**config.mk**
```make
export PLATFORM = ihp-sg13g2
export DESIGN_NAME = apb_master_arbiter
export DESIGN_NICKNAME = d
export VERILOG_FILES = /design/src/rtl/apb_master_arbiter.sv
export SDC_FILE = /design/constraint.sdc
export NUM_CORES = 1
export LEC_CHECK = 0
export BUFFER_PORTS_ARGS = -buffer_cell sg13g2_buf_2
export CAP_MARGIN = 25
export CORE_MARGIN = 24
export CORE_UTILIZATION = 43
export DETAILED_ROUTE_END_ITERATION = 8
export PLACE_DENSITY = 0.86
export SLEW_MARGIN = 5
export SYNTH_ARGS = -nofsm -noshare
export SYNTH_HDL_FRONTEND = slang
export SYNTH_SLANG_ARGS = --single-unit
```
**constraint.sdc**
```tcl
create_clock -name PCLK -period 1.52 [get_ports PCLK]
set_clock_uncertainty 0.1 [all_clocks]
set_input_delay 0.456 -clock PCLK [delete_from_list [all_inputs] [get_ports PCLK]]
set_output_delay 0.456 -clock PCLK [all_outputs]
set_load 0.1 [all_outputs]
```
**src/rtl/apb_master_arbiter.sv**
```systemverilog
// ---------------------------------------------------------------------------
// apb_master_arbiter
//   Shares one APB slave port between NREQ local requesters. A round-robin
//   arbiter picks at most one pending request per arbitration cycle. The
//   winner's address, data and direction are latched, and the transfer is run
//   through the APB SETUP and ACCESS phases. Completion is reported back on
//   rsp_*. All outputs are registered.
//
//   Optional build macro: APB_TIMEOUT_EN
//     When this macro is defined, an ACCESS phase that sees no PREADY for
//     TIMEOUT cycles is abandoned and reported with rsp_err=1. When it is not
//     defined, ACCESS waits indefinitely and rsp_err is tied to 0.
//
// Ports
//   PCLK, PRESET            clock (rising edge), synchronous active-low reset
//   req/req_write           per-requester request and direction (1 = write)
//   req_addr/req_wdata      flattened per-requester address/data, [i*W +: W]
//   gnt                     one-hot single-cycle pulse: request latched
//   rsp_valid/id/rdata/err  single-cycle completion report
//   PSEL..PWDATA            APB master outputs
//   PREADY, PRDATA          APB slave responses
// ---------------------------------------------------------------------------
module apb_master_arbiter #(
   parameter int  NREQ    = 4,
   parameter int  AW      = 32,
   parameter int  DW      = 32,
   parameter int  TIMEOUT = 16,
   localparam int IDW     = (NREQ > 1) ? $clog2(NREQ) : 1
) (
   input  logic               PCLK,
   input  logic               PRESET,
   input  logic [NREQ-1:0]    req,
   input  logic [NREQ-1:0]    req_write,
   input  logic [NREQ*AW-1:0] req_addr,
   input  logic [NREQ*DW-1:0] req_wdata,
   output logic [NREQ-1:0]    gnt,
   output logic               rsp_valid,
   output logic [IDW-1:0]     rsp_id,
   output logic [DW-1:0]      rsp_rdata,
   output logic               rsp_err,
   output logic               PSEL,
   output logic               PENABLE,
   output logic [AW-1:0]      PADDR,
   output logic               PWRITE,
   output logic [DW-1:0]      PWDATA,
   input  logic               PREADY,
   input  logic [DW-1:0]      PRDATA
);

   if (NREQ < 2 || NREQ > 8 || TIMEOUT < 1) begin : g_param_chk
      $error("apb_master_arbiter: NREQ must be 2..8 and TIMEOUT >= 1");
   end

   typedef enum logic [1:0] {S_IDLE, S_SETUP, S_ACCESS} state_t;

   state_t              state_q, state_d;
   logic [IDW-1:0]      ptr_q, ptr_d;       // highest-priority requester
   logic [IDW-1:0]      owner_q, owner_d;   // requester of the transfer in flight
   logic [NREQ-1:0]     gnt_q, gnt_d;
   logic                rsp_valid_q, rsp_valid_d;
   logic [IDW-1:0]      rsp_id_q, rsp_id_d;
   logic [DW-1:0]       rsp_rdata_q, rsp_rdata_d;
   logic                psel_q, psel_d;
   logic                penable_q, penable_d;
   logic [AW-1:0]       paddr_q, paddr_d;
   logic                pwrite_q, pwrite_d;
   logic [DW-1:0]       pwdata_q, pwdata_d;

`ifdef APB_TIMEOUT_EN
   localparam int CW = $clog2(TIMEOUT + 1);
   logic [CW-1:0]       cnt_q, cnt_d;
   logic                rsp_err_q, rsp_err_d;
`endif

   // Packed per-requester views of the flattened buses.
   logic [NREQ-1:0][AW-1:0] addr_v;
   logic [NREQ-1:0][DW-1:0] wdata_v;
   assign addr_v  = req_addr;
   assign wdata_v = req_wdata;

   // Round-robin search: the first set req bit at or above ptr_q, wrapping.
   logic           found;
   logic [IDW-1:0] win;
   logic [IDW-1:0] idx;
   int             sum;
   always_comb begin
      found = 1'b0;
      win   = '0;
      idx   = '0;
      sum   = 0;
      for (int k = 0; k < NREQ; k++) begin
         sum = int'(ptr_q) + k;
         if (sum >= NREQ) sum = sum - NREQ;
         idx = IDW'(sum);
         if (!found && req[idx]) begin
            found = 1'b1;
            win   = idx;
         end
      end
   end

   always_comb begin
      state_d     = state_q;
      ptr_d       = ptr_q;
      owner_d     = owner_q;
      gnt_d       = '0;
      rsp_valid_d = 1'b0;
      rsp_id_d    = rsp_id_q;
      rsp_rdata_d = rsp_rdata_q;
      psel_d      = psel_q;
      penable_d   = penable_q;
      paddr_d     = paddr_q;
      pwrite_d    = pwrite_q;
      pwdata_d    = pwdata_q;
`ifdef APB_TIMEOUT_EN
      cnt_d       = cnt_q;
      rsp_err_d   = 1'b0;
`endif
      case (state_q)
         S_IDLE: begin
            psel_d    = 1'b0;
            penable_d = 1'b0;
            if (found) begin
               gnt_d[win] = 1'b1;
               paddr_d    = addr_v[win];
               pwdata_d   = wdata_v[win];
               pwrite_d   = req_write[win];
               owner_d    = win;
               ptr_d      = (win == IDW'(NREQ - 1)) ? '0 : win + 1'b1;
               psel_d     = 1'b1;
               state_d    = S_SETUP;
            end
         end
         S_SETUP: begin
            penable_d = 1'b1;
            state_d   = S_ACCESS;
`ifdef APB_TIMEOUT_EN
            cnt_d     = '0;
`endif
         end
         S_ACCESS: begin
            if (PREADY) begin
               rsp_valid_d = 1'b1;
               rsp_id_d    = owner_q;
               rsp_rdata_d = pwrite_q ? '0 : PRDATA;
               psel_d      = 1'b0;
               penable_d   = 1'b0;
               state_d     = S_IDLE;
            end
`ifdef APB_TIMEOUT_EN
            // This is the TIMEOUT-th stalled cycle, so abandon the transfer.
            // PREADY takes priority above, so a response on this same edge still
            // completes normally.
            else if (cnt_q == CW'(TIMEOUT - 1)) begin
               rsp_valid_d = 1'b1;
               rsp_err_d   = 1'b1;
               rsp_id_d    = owner_q;
               rsp_rdata_d = '0;
               psel_d      = 1'b0;
               penable_d   = 1'b0;
               state_d     = S_IDLE;
            end else begin
               cnt_d = cnt_q + 1'b1;
            end
`endif
         end
         default: state_d = S_IDLE;
      endcase
   end

   always_ff @(posedge PCLK) begin
      if (!PRESET) begin
         state_q     <= S_IDLE;
         ptr_q       <= '0;
         owner_q     <= '0;
         gnt_q       <= '0;
         rsp_valid_q <= 1'b0;
         rsp_id_q    <= '0;
         rsp_rdata_q <= '0;
         psel_q      <= 1'b0;
         penable_q   <= 1'b0;
         paddr_q     <= '0;
         pwrite_q    <= 1'b0;
         pwdata_q    <= '0;
`ifdef APB_TIMEOUT_EN
         cnt_q       <= '0;
         rsp_err_q   <= 1'b0;
`endif
      end else begin
         state_q     <= state_d;
         ptr_q       <= ptr_d;
         owner_q     <= owner_d;
         gnt_q       <= gnt_d;
         rsp_valid_q <= rsp_valid_d;
         rsp_id_q    <= rsp_id_d;
         rsp_rdata_q <= rsp_rdata_d;
         psel_q      <= psel_d;
         penable_q   <= penable_d;
         paddr_q     <= paddr_d;
         pwrite_q    <= pwrite_d;
         pwdata_q    <= pwdata_d;
`ifdef APB_TIMEOUT_EN
         cnt_q       <= cnt_d;
         rsp_err_q   <= rsp_err_d;
`endif
      end
   end

   assign gnt       = gnt_q;
   assign rsp_valid = rsp_valid_q;
   assign rsp_id    = rsp_id_q;
   assign rsp_rdata = rsp_rdata_q;
   assign PSEL      = psel_q;
   assign PENABLE   = penable_q;
   assign PADDR     = paddr_q;
   assign PWRITE    = pwrite_q;
   assign PWDATA    = pwdata_q;
`ifdef APB_TIMEOUT_EN
   assign rsp_err   = rsp_err_q;
`else
   assign rsp_err   = 1'b0;
`endif

endmodule

```
==> impl_metrics.tcl, run 1 <==
set metrics [dict create \
    slew_viol_final 0 \
    start_kind "input port" \
    finalSetupViolations 0 \
    required_ns 1.59 \
    synthToLayoutAreaGrowth_pct 53.1 \
    max_slew_margin 0.889 \
    pre_cts_ws_ns -0.292 \
    numCtsBuffers 17 \
    min_period_ns 1.47 \
    rsz0062_at_grt "false" \
    grt_pass1_wl_um 63200 \
    grt_util_metal2 0.327 \
    setup_tns_ns 0 \
    placed_cells 1339 \
    slowest_stage "a221oi_1" \
    final_area_mm2 0.0183 \
    die_y_um 215 \
    yosysSeqAreaShare 0.458 \
    path_depth 8 \
    max_stage_delay_ns 0.22 \
    hp-class "reg -> reg" \
    antenna_found_initial 0 \
    cts_tree "done" \
    critPathKind "in -> reg" \
    drc 0 \
    maxCapViolations 0 \
    grt_pass1_vias 8080 \
    grt_use_total 0.126 \
    cp_cell_sequence "buf_2 > nand2b_1 > a221oi_1 > nor2_2 > buf_4 > buf_4 > a221oi_1 > a21oi_1" \
    root_buffer "buf_8" \
    place_congestion 0.632 \
    drv_fanout 1 \
    grt_max_degree 17 \
    critPathMaxFanout 7 \
    final_cell_mix "442 x buf_2, 137 x o21ai_1, 112 x tiehi" \
    cts_buffer_depth 2 \
    period_share 0.968 \
    drive_gt1_frac 0.392 \
    r2r_cells 7 \
    nNetsFinal 1660 \
    drt_first_pass_iters 4 \
    fp-row-count 43 \
    busiest_layer "Metal2" \
    cp.arrival_ns 1.54 \
    clk_pin_slew_ns 0.03 \
    cts_hold_buffers 0 \
    reg2reg_setup_slack_ns 0.06 \
    start_util 0.442 \
    syn_avg_cell_area_um2 16.3 \
    cp_top_family "compound AO/OA/AOI/OAI gates" \
    io_pins 406 \
    syn_inst 735 \
    r2r-start "ptr_q[0]$_SDFFE_PN0P_" \
    violations "fanout limit" \
    wire_per_inst_um 33.1 \
    cts_max_level 4 \
    num_vias 8115 \
    total_leakage_power_nw 694 \
    port-buffer-count 404 \
    vdd_drop_max_uv 8940 \
    worst_pin_slew_ns 0.279 \
    gr-total-overflow 0 \
    fin_hold_ws_ns 0.214 \
    power.density_mw_per_mm2 561 \
    worst_slack_ns 0.0486 \
    final_common_cell "buf_2" \
    r2r_end "PWDATA[25]$_SDFFE_PN0P_" \
    end_kind "register" \
    wirelength_um 45000 \
    diodes 0 \
    instances_no_fill 1359 \
    synth-seq-cells 112 \
    dp_hpwl_um 38500 \
    metal4_usage 0.00386 \
    die-area_mm2 0.0462 \
    ys_warn_count 1 \
    fmax_ghz 0.680 \
    avgViaCountPerCell 5.97 \
    ant_nets 0 \
    metal3_usage 0.190 \
    synth_cell_types 27 \
    drtIter0Drc 699 \
    dpl-instance-area_mm2 0.0175 \
    outcome "complete, but fails checks" \
    post-route-util 0.677 \
    dieWidth_um 215 \
    taps 0 \
    critPathLaunch "req[0]" \
    synth.cell_area_mm2 0.0120 \
    hold_violations 0 \
    worstSkewPairLatency_ns 0.30 \
    finalPower_mw 10.3 \
    critPathBufInv 3 \
    core-area_mm2 0.0271 \
    cts.sink_count 112 \
    cp-endpoint "PWDATA[25]$_SDFFE_PN0P_" \
]
==> cells by family after synthesis <==
family	after synthesis	synth area share
compound gates	379	0.343
buf+inv	129	0.111
simple gates	113	0.0864
flops	112	0.458
other cells	2	0.00121
==> where the power goes <==
| part | internal [mW] | switching [mW] |
|---|---|---|
| logic | 1.14 | 2.16 |
| registers | 4.42 | 0.132 |
| clock network | 1.58 | 0.846 |
==> cell usage after synthesis (all sizes together) <==
master | count | area [µm²]
a21o | 67 | 851
a21oi | 75 | 680
a221oi | 68 | 987
a22oi | 32 | 347
and2 | 2 | 18.1
buf | 89 | 1110
dfrbpq | 112 | 5490
inv | 40 | 218
nand2 | 10 | 72.6
nand2b | 4 | 36.3
nand3 | 67 | 608
nor2 | 10 | 72.6
nor2b | 9 | 85.3
nor3 | 6 | 68.9
nor4 | 1 | 21.8
o21ai | 137 | 1240
or2 | 1 | 9.07
or3 | 1 | 12.7
or4 | 2 | 29.0
tiehi | 1 | 7.26
tielo | 1 | 7.26
==> per-layer routing <==
| metal | share of wire | routed length, µm | vias to the layer above |
|---|---|---|---|
| Metal3 | 0.43 | 19300 | 355 |
| Metal2 | 0.52 | 23200 | 3779 |
| Metal4 | 0.056 | 2520 | 4 |
| Metal5 | 0.00031 | 14 | - |
| Metal1 | - | - | 3977 |
==> final cells by class <==
type                    count  area (µm²)
clock buffers              17         749
fillers                  1345        8750
inverters                  40         220
multi-input cells         492        5150
flip-flops and latches    112        5490
tie cells                 113         820
repair buffers            585        5900
==> repair_timing <==
item,4_1_cts,5_1_grt
pin swaps,1,5
gates cloned,0,0
endpoints found under the setup margin,34,31
gates resized for setup,1,6
setup buffers,1,2
==> how the worst min path moves through the flow <==
stage	startpoint	endpoint	slack (ns)	depth (start not counted)
6_report	PENABLE$_SDFFE_PN0P_	PENABLE$_SDFFE_PN0P_	0.21	2
5_1_grt	PRDATA[20]	rsp_rdata[20]$_SDFFE_PN0P_	0.20	3
4_1_cts	PRDATA[11]	rsp_rdata[11]$_SDFFE_PN0P_	0.19	3
3_5_place_dp	owner_q[1]$_SDFFE_PN0P_	owner_q[1]$_SDFFE_PN0P_	0.20	2
3_3_place_gp	owner_q[1]$_SDFFE_PN0P_	rsp_id[1]$_SDFFE_PN0P_	0.19	2
2_1_floorplan	owner_q[1]$_SDFFE_PN0P_	rsp_id[1]$_SDFFE_PN0P_	0.18	2
==> worst register-to-register path: stages (launching register included) <==
cell	delay (ns)
dfrbpq_2	0.22
nand2b_1	0.12
a221oi_1	0.21
nor2_2	0.11
buf_4	0.13
buf_4	0.09
a221oi_1	0.22
a21oi_1	0.12
==> flip-flops by register name, summed over array words and instances (netlist names), 2 cells and up <==
signal / cells
owner_q: 2
PADDR: 32
rsp_rdata: 32
rsp_id: 2
PWDATA: 32
state_q: 2
ptr_q: 2
gnt: 4
Note: power is estimated with default switching activity, not from simulation.
==> run 2, diff against run 1 <==
--- a/config.mk
+++ b/config.mk
@@ -8,9 +8,9 @@
 export BUFFER_PORTS_ARGS = -buffer_cell sg13g2_buf_2
 export CAP_MARGIN = 25
 export CORE_MARGIN = 24
-export CORE_UTILIZATION = 43
+export CORE_UTILIZATION = 40
 export DETAILED_ROUTE_END_ITERATION = 8
-export PLACE_DENSITY = 0.86
+export PLACE_DENSITY = 0.82
 export SLEW_MARGIN = 5
 export SYNTH_ARGS = -nofsm -noshare
 export SYNTH_HDL_FRONTEND = slang
==> impl_metrics.tcl, run 2 (same netlist as run 1, synthesis figures left out) <==
set metrics [dict create \
    post-route-util 0.630 \
    cts_hold_buffers 0 \
    min_period_ns 1.50 \
    reg2reg_setup_slack_ns 0.02 \
    ant_nets 0 \
    maxCapViolations 0 \
    start_kind "register" \
    power.share.sequential 0.441 \
    r2r_end "PADDR[3]$_SDFFE_PN0P_" \
    cts_max_level 4 \
    total_leakage_power_nw 834 \
    cts_tree "done" \
    drive_gt1_frac 0.388 \
    fmax_ghz 0.667 \
    hold_violations 0 \
    numCtsBuffers 17 \
    grt_use_total 0.119 \
    drc 0 \
    outcome "complete, but fails checks" \
    wirelength_um 45000 \
    power_switching_share 0.304 \
    grt_pass1_wl_um 63300 \
    dp_hpwl_um 38800 \
    cts_buffer_depth 2 \
    dieWidth_um 221 \
    p_clk_frac 0.233 \
    end_kind "register" \
    port-buffer-count 404 \
    io_pins 406 \
    drv_fanout 1 \
    nFillCells 1490 \
    critPathMaxFanout 8 \
    start_util 0.407 \
    avgViaCountPerCell 5.91 \
    cts.sink_count 112 \
    core-area_mm2 0.0294 \
    worstSkewPairLatency_ns 0.30 \
    hp-class "reg -> reg" \
    period_share 0.986 \
    max_slew_margin 0.892 \
    root_buffer "buf_8" \
    grt_max_degree 17 \
    clk_pin_slew_ns 0.03 \
    vdd_drop_max_uv 12600 \
    power.switching_mw 3.13 \
    place_congestion 0.655 \
    num_vias 8103 \
    critPathKind "reg -> reg" \
    drtIter0Drc 629 \
    synthToLayoutAreaGrowth_pct 54.6 \
    die_y_um 221 \
    violations "fanout limit" \
    taps 0 \
    slew_viol_final 0 \
    final_cell_mix "440 x buf_2, 137 x o21ai_1, 112 x tiehi" \
    critPathLaunch "ptr_q[1]$_SDFFE_PN0P_" \
    combPwrFrac 0.325 \
    nNetsFinal 1671 \
    wire_per_inst_um 32.9 \
    required_ns 1.59 \
    cp-endpoint "PADDR[3]$_SDFFE_PN0P_" \
    final_common_cell "buf_2" \
    grt_pass1_vias 8020 \
    drt_first_pass_iters 4 \
    power.density_mw_per_mm2 558 \
    die-area_mm2 0.0488 \
    finalSetupViolations 0 \
    worst_pin_slew_ns 0.270 \
    diodes 0 \
    antenna_found_initial 0 \
    r2r-start "ptr_q[1]$_SDFFE_PN0P_" \
    cp.arrival_ns 1.57 \
    gr-total-overflow 0 \
    intPower_mw 7.19 \
    fp-row-count 45 \
    r2r_cells 9 \
    setup_tns_ns 0 \
]
[run 2: changes by cell type in the layout (fill, tap and decap cells not counted), sizes merged]
| cell | before | now |
|---|---|---|
| buf | 602 | 613 |
[run 2: stage by stage]
stage	instances	setup slack [ns]	instance area [µm²]	power, mW	hold WS (ns)
5_1_grt	1370	-0.0360	18500	10.7	0.212
6_report	1370	0.0216	18500	10.3	0.203
4_1_cts	1366	0.0187	18400	10.3	0.193
3_5_place_dp	1349	-0.254	17700	7.89	0.193
2_1_floorplan	846	0.0266	12800	6.66	0.177
3_3_place_gp	1349	-0.216	17700	7.84	0.189
[run 2: cell type report]
cell class                 instances  area [µm²]  share of cell area
timing repair buffer             596        6080               0.328
sequential                       112        5490               0.297
multi-input combinational        492        5150               0.278
tie                              113         820              0.0443
clock buffer                      17         749              0.0405
inverter                          40         220              0.0119
[run 2: worst min-delay path by stage]
| stage | from | end | depth (start not counted) |
|---|---|---|---|
| after floorplan | owner_q[1]$_SDFFE_PN0P_ | rsp_id[1]$_SDFFE_PN0P_ | 2 |
| after global placement | rsp_id[0]$_SDFFE_PN0P_ | rsp_id[0]$_SDFFE_PN0P_ | 2 |
| after detailed placement | owner_q[1]$_SDFFE_PN0P_ | owner_q[1]$_SDFFE_PN0P_ | 2 |
| after CTS | PRDATA[12] | rsp_rdata[12]$_SDFFE_PN0P_ | 3 |
| after global routing | PRDATA[31] | rsp_rdata[31]$_SDFFE_PN0P_ | 3 |
| final | owner_q[0]$_SDFFE_PN0P_ | owner_q[0]$_SDFFE_PN0P_ | 2 |
[run 2: routing by layer]
metal,GRT usage,up-vias,wire [µm]
Metal1,-,4006,-
Metal2,0.295,3759,22800
Metal3,0.188,333,19900
Metal4,0.00463,5,2290
Metal5,0,-,60
[run 2: what timing repair did]
| item | CTS | global route |
|---|---|---|
| resized for setup | 1 | 9 |
| pin swaps | 0 | 9 |
| endpoints found under the setup margin | 11 | 23 |
| setup buffers | 0 | 4 |
[run 2: power by group through the flow]
stage	sequential (mW)	combinational, mW	clock, mW
after floorplan	5.60	1.06	0
after global placement	4.58	3.26	0
after detailed placement	4.59	3.31	0
after CTS	4.55	3.32	2.45
after global routing	4.58	3.55	2.54
final	4.56	3.36	2.41
[run 2: critical path, cell delays in order, from the launching register on]
cell and delay (ns):
dfrbpq_2 0.24, buf_1 0.13, o21ai_1 0.09, nor3_2 0.12
buf_1 0.13, buf_2 0.14, buf_2 0.13, o21ai_1 0.08
a21o_1 0.13, a21oi_1 0.09
==> run 3, diff against run 2 <==
--- a/config.mk
+++ b/config.mk
@@ -5,11 +5,13 @@
 export SDC_FILE = /design/constraint.sdc
 export NUM_CORES = 1
 export LEC_CHECK = 0
+export ABC_CLOCK_PERIOD_IN_PS = 1520
 export BUFFER_PORTS_ARGS = -buffer_cell sg13g2_buf_2
-export CAP_MARGIN = 25
+export CAP_MARGIN = 20
 export CORE_MARGIN = 24
 export CORE_UTILIZATION = 40
 export DETAILED_ROUTE_END_ITERATION = 8
+export GPL_TIMING_DRIVEN = 0
 export PLACE_DENSITY = 0.82
 export SLEW_MARGIN = 5
 export SYNTH_ARGS = -nofsm -noshare
==> impl_metrics.tcl, run 3 (same netlist as run 1, synthesis figures left out) <==
set metrics [dict create \
    worst_slack_ns -0.00605 \
    worst_path_most_repeated_cell "buf_8" \
    grt_pass1_vias 8087 \
    r2r_end "PWDATA[15]$_SDFFE_PN0P_" \
    wire_per_inst_um 35.5 \
    num_vias 8178 \
    taps 0 \
    finalPower_mw 10.4 \
    maxCapViolations 0 \
    drive_gt1_frac 0.406 \
    hold_violations 0 \
    synthToLayoutAreaGrowth_pct 54.0 \
    start_util 0.407 \
    drt_first_pass_iters 5 \
    gr-total-overflow 0 \
    final_common_cell "buf_2" \
    busiest_layer "Metal2" \
    port-buffer-count 399 \
    root_buffer "buf_8" \
    worst_pin_slew_ns 0.540 \
    drc 0 \
    critPathMaxFanout 8 \
    min_period_ns 1.53 \
    grt_pass1_wl_um 66000 \
    r2r_cells 10 \
    wirelength_um 47900 \
    dieWidth_um 221 \
    hp-class "reg -> reg" \
    vdd_drop_max_uv 7360 \
    final_area_mm2 0.0184 \
    numCtsBuffers 17 \
    die_y_um 221 \
    placed_cells 1321 \
    final_cell_mix "442 x buf_2, 137 x o21ai_1, 112 x tiehi" \
    metal3_usage 0.200 \
    required_ns 1.59 \
    period_share 1.00 \
    diodes 0 \
    slew_viol_final 0 \
    cp.arrival_ns 1.60 \
    pre_cts_ws_ns -0.821 \
    critPathKind "reg -> reg" \
    dpl-instance-area_mm2 0.0170 \
    drv_fanout 1 \
    max_slew_margin 0.785 \
    slowest_stage "a221oi_1" \
    dp_hpwl_um 40500 \
    place_congestion 0.643 \
    cts_buffer_depth 2 \
    io_pins 406 \
    avgViaCountPerCell 6.06 \
    nNetsFinal 1651 \
    fmax_ghz 0.655 \
    fp-row-count 45 \
    grt_util_metal2 0.312 \
    die-area_mm2 0.0488 \
    ant_nets 0 \
    cts_max_level 4 \
    reg2reg_setup_slack_ns -0.006 \
    cp-endpoint "PWDATA[15]$_SDFFE_PN0P_" \
    metal4_usage 0.00318 \
    drtIter0Drc 627 \
    worstSkewPairLatency_ns 0.30 \
    cp_cell_sequence "buf_8 > inv_4 > a21o_1 > a221oi_1 > buf_4 > buf_8 > buf_8 > buf_16 > a221oi_1 > a21oi_1" \
    total_leakage_power_nw 834 \
    max_stage_delay_ns 0.24 \
    cts.sink_count 112 \
    start_kind "register" \
    antenna_found_initial 0 \
    fin_hold_ws_ns 0.197 \
    outcome "complete, but fails checks" \
    r2r-start "ptr_q[1]$_SDFFE_PN0P_" \
    critPathLaunch "ptr_q[1]$_SDFFE_PN0P_" \
    core-area_mm2 0.0294 \
    cts_tree "done" \
    clk_pin_slew_ns 0.03 \
    violations "fanout limit, setup timing" \
    grt_use_total 0.126 \
    end_kind "register" \
    nFillCells 1528 \
    grt_max_degree 17 \
    power.density_mw_per_mm2 562 \
    finalSetupViolations 1 \
    instances_no_fill 1350 \
    cts_hold_buffers 0 \
]
==> run 3: final cells by class <==
class | count | area, µm² | share of cell area
buffer | 84 | 1140 | 0.0618
clock buffer | 17 | 749 | 0.0406
inverter | 40 | 223 | 0.0121
multi-input combinational | 492 | 5190 | 0.281
sequential | 112 | 5490 | 0.298
tie | 113 | 820 | 0.0445
timing repair buffer | 492 | 4830 | 0.262
==> run 3: what timing repair did <==
action	in CTS	in global routing
endpoints found under the setup margin	68	80
pin swaps	13	34
setup buffers	7	10
resized for setup	78	59
hold endpoints to repair	0	0
==> run 3: through the flow <==
| step | utilization | TNS [ns] |
|---|---|---|
| after floorplan | - | 0 |
| after detailed placement | 0.577 | -48.86 |
| after global routing | 0.627 | -0.695 |
| after global placement | 0.558 | -7.97 |
| after CTS | 0.615 | -0.0214 |
| final | 0.627 | -0.00605 |
==> run 3: metal layers <==
| layer | up-vias | wire length (µm) |
|---|---|---|
| Metal1 | 3964 | - |
| Metal2 | 3799 | 23800 |
| Metal3 | 404 | 21200 |
| Metal4 | 11 | 2900 |
| Metal5 | - | 75 |
==> run 3: worst min path at each step <==
stage / from / to / slack, ns / cells after the start
after floorplan: owner_q[1]$_SDFFE_PN0P_ / rsp_id[1]$_SDFFE_PN0P_ / 0.18 / 2
after global placement: rsp_id[0]$_SDFFE_PN0P_ / rsp_id[0]$_SDFFE_PN0P_ / 0.19 / 2
after CTS: PRDATA[13] / rsp_rdata[13]$_SDFFE_PN0P_ / 0.19 / 3
final: rsp_id[0]$_SDFFE_PN0P_ / rsp_id[0]$_SDFFE_PN0P_ / 0.20 / 2
after global routing: PRDATA[13] / rsp_rdata[13]$_SDFFE_PN0P_ / 0.18 / 3
after detailed placement: rsp_id[0]$_SDFFE_PN0P_ / rsp_id[0]$_SDFFE_PN0P_ / 0.19 / 2
==> run 3: power breakdown <==
part / total [mW] / internal, mW / switching (mW)
Sequential: 4.54 / 4.42 / 0.125
Combinational: 3.39 / 1.15 / 2.23
Clock: 2.43 / 1.58 / 0.857
Total: 10.4 / 7.15 / 3.21
==> run 3: critical path, delay by kind of cell (launching register included) <==
kind            cells  cell delay [ns]
compound gates      4             0.54
buf+inv             6             0.56
flops               1             0.20
